===== config.mk =====
export PLATFORM = asap7
export DESIGN_NAME = moore_seq_detector
export DESIGN_NICKNAME = d
export VERILOG_FILES = /design/src/rtl/seq_det_pkg.sv /design/src/rtl/sat_counter.sv /design/src/rtl/moore_seq_detector.sv
export SDC_FILE = /design/constraint.sdc
export NUM_CORES = 1
export LEC_CHECK = 0
export BUFFER_PORTS_ARGS = -buffer_cell BUFx2_ASAP7_75t_R
export CAP_MARGIN = 20
export CORE_ASPECT_RATIO = 1.75
export CORE_UTILIZATION = 50
export CORNER = BC
export CTS_CLUSTER_SIZE = 12
export DETAILED_ROUTE_END_ITERATION = 6
export PLACE_DENSITY_LB_ADDON = 0.12
export SYNTH_ARGS = -nofsm -noshare
export SYNTH_HDL_FRONTEND = slang
export SYNTH_SLANG_ARGS = --single-unit

===== constraint.sdc =====
# times in ps, capacitances in fF
create_clock -name ClkM -period 230 [get_ports ClkM]
set_input_delay 46 -clock ClkM [delete_from_list [all_inputs] [get_ports ClkM]]
set_output_delay 46 -clock ClkM [all_outputs]
set_load 5 [all_outputs]

===== src/rtl/seq_det_pkg.sv =====
// seq_det_pkg: shared state encoding and match-mode constants for the serial pattern detector
package seq_det_pkg;
  typedef enum logic [1:0] {
    S_FILL  = 2'd0,
    S_HUNT  = 2'd1,
    S_MATCH = 2'd2
  } state_t;
  localparam logic MODE_OVL  = 1'b0;
  localparam logic MODE_NOVL = 1'b1;
endpackage


===== src/rtl/sat_counter.sv =====
// sat_counter: clearable up-counter that sticks at all-ones
module sat_counter #(
  parameter int CW = 8
) (
  input  logic          ClkM,
  input  logic          RstM_n,
  input  logic          inc,
  input  logic          clr,
  output logic [CW-1:0] cnt,
  output logic          sat
);
  assign sat = &cnt;
  always_ff @(posedge ClkM or negedge RstM_n)
    if (!RstM_n) cnt <= '0;
    else if (clr) cnt <= '0;
    else if (inc && !sat) cnt <= cnt + CW'(1);
endmodule


===== src/rtl/moore_seq_detector.sv =====
// moore_seq_detector: Moore detector for a loadable N-bit serial pattern with
// overlapping/non-overlapping match modes and a saturating match counter
module moore_seq_detector
  import seq_det_pkg::*;
#(
  parameter int           N           = 4,
  parameter logic [N-1:0] DEFAULT_PAT = N'(4'b1011),
  parameter int           CW          = 8
) (
  input  logic          ClkM,
  input  logic          RstM_n,
  input  logic          En,
  input  logic          A,
  input  logic          Load,
  input  logic [N-1:0]  PatIn,
  input  logic          Mode,
  output logic          Z,
  output logic [CW-1:0] MatchCnt,
  output logic          CntSat
);
  localparam int FW = $clog2(N + 1);
  localparam logic [FW-1:0] FULL = FW'(N);
  state_t state, stateNx;
  logic [N-1:0] pat, patNx, hist, histNx, histShift;
  logic [FW-1:0] fill, fillNx, fillInc;
  logic hit;
  assign histShift = {hist[N-2:0], A};
  assign fillInc = (fill == FULL) ? fill : fill + FW'(1);
  assign hit = (fillInc == FULL) && (histShift == pat);
  assign Z = (state == S_MATCH);
  always_comb begin
    patNx = pat;
    histNx = hist;
    fillNx = fill;
    stateNx = state;
    if (Load) begin
      patNx = PatIn;
      histNx = '0;
      fillNx = '0;
      stateNx = S_FILL;
    end else if (En) begin
      histNx = (hit && Mode == MODE_NOVL) ? '0 : histShift;
      fillNx = hit ? ((Mode == MODE_NOVL) ? '0 : FULL) : fillInc;
      stateNx = hit ? S_MATCH : (fillInc == FULL) ? S_HUNT : S_FILL;
    end
  end
  always_ff @(posedge ClkM or negedge RstM_n)
    if (!RstM_n) begin
      pat <= DEFAULT_PAT;
      hist <= '0;
      fill <= '0;
      state <= S_FILL;
    end else begin
      pat <= patNx;
      hist <= histNx;
      fill <= fillNx;
      state <= stateNx;
    end
  sat_counter #(.CW(CW)) uCnt (
    .ClkM   (ClkM),
    .RstM_n (RstM_n),
    .inc    (En && !Load && hit),
    .clr    (Load),
    .cnt    (MatchCnt),
    .sat    (CntSat)
  );
endmodule


Word level (Yosys, flattened, before mapping)
Cells that the tools add are included.
W data, S select, Z words.

storage, ports and cells
  register bits = 20
  input bits = 10

operators by class
  reductions and logical operators = 10
  $add $sub $neg = 2
  eq/ne operators = 4
  muxes and demuxes = 14

operators by type and width
  operator               count
  $mux W3                8
  $mux W8                2
  $add A8 B1 Y8 const B  1
  $reduce_and A8 Y1      1
  $eq A3 B3 Y1 const B   2
  $mux W2                3
  $logic_and A1 B1 Y1    5
  $eq A4 B4 Y1           1
  $reduce_bool A2 Y1     2
  $add A3 B1 Y3 const B  1
  $eq A2 B2 Y1 const B   1
  $logic_not A1 Y1       2
  $mux W1                1

Logic depth before layout (Yosys ltp)
  word-level depth = 8
  depth in mapped cells = 6
  mapped depth without buffers = 6

By module
From an unflattened synthesis, not the netlist that was laid out.

second synthesis, totals
  cell total of the unflattened synthesis = 111
  area total of the unflattened synthesis = 15.951 µm²

by module, submodules not included
  module              times used  cells each  area an instance (µm²)
  moore_seq_detector  1           67          9.623
  sat_counter         1           44          6.328

Least setup slack after synthesis
OpenSTA, ideal clock, no wires.

  path kind = register -> register
  start point = register hist[0]
  end point = register uCnt.cnt[2]
  clock period less this slack = 186.9 ps
  arrival time = 172.0 ps
  buffers on the path = 1
  library setup time = 14.8 ps
  cell stages (with the launch flop) = 7
  data required time = 215.2 ps
  slack = 43.1 ps
  cells stage by stage = DFFASRHQNx1 XNOR2x1 AND4x1 OA211x2 BUFx6f AO21x1 AND3x2

between the ends
  longest elaborated chain between the ends = 5

ends and longest elaborated chain
  item                                 line                      RTL
  start: declaration                   moore_seq_detector.sv:24  logic [N-1:0] pat, patNx, hist, histNx, histShift;
  start signal: assignment             moore_seq_detector.sv:55  hist <= histNx;
  $eq A4 B4 Y1                         moore_seq_detector.sv:29  assign hit = (fillInc == FULL) && (histShift == pat);
  $logic_and A1 B1 Y1                  moore_seq_detector.sv:29
  $logic_and A1 B1 Y1                  moore_seq_detector.sv:62  .inc (En && !Load && hit),
  $logic_and A1 B1 Y1                  sat_counter.sv:16         else if (inc && !sat) cnt <= cnt + CW'(1);
  $reduce_bool A2 Y1 (no source line)  n/a
  end signal: assignment               sat_counter.sv:16
  end: declaration                     sat_counter.sv:9          output logic [CW-1:0] cnt,

No other way between the ends.
A chain may end at the register's enable or synchronous reset.

Worst setup path in the final report
  start point = register uCnt.cnt[6]
  end point = output port CntSat

between the ends
  longest elaborated chain between the ends = 1

ends and longest elaborated chain
  item               line                      RTL
  $reduce_and A8 Y1  sat_counter.sv:12         assign sat = &cnt;
  end: declaration   moore_seq_detector.sv:19  output logic CntSat

No other way between the ends.

==> impl_metrics.tcl <==
set metrics [dict create \
    status "finished clean" \
    netlist_area_um2 15.7 \
    pre_cts_ws_ps 37.0 \
    critical_path_required_ps 184 \
    drtIter0Drc 31 \
    postCtsSetupRepairBufs 0 \
    grt_max_degree 21 \
    drtPass1Iterations 2 \
    route.m3.wl_um 153 \
    maxSlewHeadroom_pct 77.8 \
    place_congestion 0.510 \
    path_class "flip-flop to output port" \
    fmax_mhz 4470 \
    clock_path_buffers 2 \
    period_needed_ps 224 \
    io_buffers 19 \
    vdd_ir_drop_max_v 0.00293 \
    syn_to_final_growth_pct 24.7 \
    crit_path_max_fanout 6 \
    fp.dieW_um 6.24 \
    finalSetupTns_ps 0 \
    synth_top_area_share_pct 48.3 \
    p_total_w 0.000185 \
    synth_warnings 1 \
    yosysTopAreaCell "DFFASRHQNx1" \
    leakage_nw 8.76 \
    grt_util_m3_pct 13.7 \
    die_h_um 9.41 \
    start_kind "flip-flop" \
    drive_above_1_share_pct 26.0 \
    grt_remaining_overflow 0 \
    grtUsageTotal_pct 6.34 \
    cts_buffers 3 \
    drc 0 \
    cts_tree "done" \
    synth_cell_types 24 \
    postSynthAreaPerCell_um2 0.143 \
    place_inst 199 \
    core_um2 30.3 \
    cap_violations 0 \
    grt_busiest_layer "M3" \
    hp-class "input pin to async pin" \
    wl_m2_um 88 \
    finalSetupViolCount 0 \
    cp_slowest_cell "DFFASRHQNx1" \
    grt_pass1_wl_um 462 \
    cts_resized 0 \
    io_pins 20 \
    h-tree-depth 1 \
    hold_violations 0 \
    grt_util_m2_pct 12.2 \
    power_density_nw_per_um2 9460 \
    finalMaxSlewViolations 0 \
    worstMarginPinSlew_ps 71.0 \
    finClkSkew_ps 3.02 \
    clk_latency_ps 36 \
    end_kind "output port" \
    synth_seq_cells 20 \
    start_util_pct 51.8 \
    fin_crit_sh_pct 97.3 \
    cts_root_buf "BUFx2" \
    m4_usage_pct 1.93 \
    rsz0062_at_grt "no" \
    layout.cells.non_filler 204 \
    cts_hold_buffers 0 \
    m4_length_um 24 \
    nets 161 \
    mostFrequentLayoutCell "BUFx2" \
    synthCells 110 \
    rows 27 \
    routed_wirelength_um 274 \
    vias 1097 \
    insertedDiodeCount 0 \
    synthTopCellsByArea "DFFASRHQNx1 48%, AO21x1 7.2%, NOR2x1 5.6%" \
    worstPathArrival_ps 178 \
    synth-seq-area-share_pct 48.3 \
    dieArea_um2 58.7 \
    clk_pin_slew_ps 28 \
    antenna_left 0 \
    via_per_inst 5.38 \
    whs_ps 16.0 \
    grt_pass1_vias 1092 \
    routedWlPerCell_um 1.34 \
    crit_path_max_incr_delay_ps 59 \
    fin_ws_ps 6.25 \
    dp_hpwl_um 208 \
    path_cells "OR4x1, OR2x2, INVx2, BUFx2" \
    cts.sinks 20 \
    final_cell_mix "22 x BUFx2, 20 x DFFASRHQNx1, 20 x TIEHIx1, 16 x INVx1, 13 x AO21x1" \
]
## critical path, delay by kind of cell, from the launching register on
kind                   cells  cell delay [ps]
buffers and inverters      2               29
AND/OR/NAND/NOR            2               53
flip-flops                 1               59
## per-layer routing
layer	share of wire [%]	up-vias
M7	0	-
M6	0	0
M5	2.9	0
M4	8.8	11
M3	56	47
M2	32	621
M1	-	418
## per-stage QoR
| step | utilization (%) | instance area [um2] |
|---|---|---|
| 2_1_floorplan | - | 16.5 |
| 3_3_place_gp | 63.3 | 19.2 |
| 3_5_place_dp | 63.3 | 19.2 |
| 4_1_cts | 64.3 | 19.5 |
| 5_1_grt | 64.6 | 19.6 |
| 6_report | 64.6 | 19.6 |
## area by class of cell
type / count / area (um2)
clock buffer: 3 / 0.219
sequential: 20 / 7.58
tie: 20 / 0.875
timing repair buffer: 20 / 1.47
fill: 197 / 10.7
tap: 54 / 1.57
clock inverter: 1 / 0.0729
inverter: 17 / 0.758
multi-input combinational: 69 / 7.03
## state kept, by name, summed over array words and instances (netlist names)
register / flops
fill: 3
hist: 3
pat: 4
state: 2
uCnt.cnt: 8
## synth_stat cells
library cell / number
AND2x2: 4
AND3x1: 8
AND3x2: 1
AND4x1: 3
AO21x1: 13
AOI21x1: 2
BUFx2: 2
BUFx6f: 1
DFFASRHQNx1: 20
INVx1: 16
INVx2: 1
NAND2x1: 4
NOR2x1: 10
OA211x2: 4
OA21x2: 2
OAI21x1: 1
OAI22x1: 4
OR2x2: 2
OR3x1: 3
OR4x1: 3
TIEHIx1: 1
XNOR2x1: 3
XNOR2x2: 1
XOR2x1: 1
## power by group
group | leakage, nW | internal (W) | switching, W
Clock | 0.179 | 0.0000203 | 0.0000446
Combinational | 6.50 | 0.0000131 | 0.0000171
Sequential | 2.08 | 0.0000843 | 0.00000582
Total | 8.76 | 0.000118 | 0.0000675
## path summary, 6_finish.rpt
kind	from	endpoint	slack (ps)	cells after the start
max reg2reg	hist[1]$_DFFE_PN0P_	uCnt.cnt[5]$_DFFE_PN0P_	32	5
min reg2reg	state[0]$_DFFE_PN0P_	state[0]$_DFFE_PN0P_	39	1
max	uCnt.cnt[6]$_DFFE_PN0P_	CntSat	6	4
max in group asynchronous	RstM_n	pat[0]$_DFFE_PN1P_	178	1
min in group ClkM	PatIn[2]	pat[2]$_DFFE_PN0P_	19	2
min	RstM_n	uCnt.cnt[1]$_DFFE_PN0P_	16	1
## kinds of logic (layout without fill, tap and decap cells)
kind of cell,Yosys count,count (layout),synth area share (%)
AOI/OAI and AO/OA,26,26,17.5
DFF,20,20,48.3
xor gates and xnor gates,5,5,5.48
other,1,20,0.279
and+or+nand+nor,38,38,21.8
buffers and inverters,20,41,6.69
(Power assumes the default switching activity.)
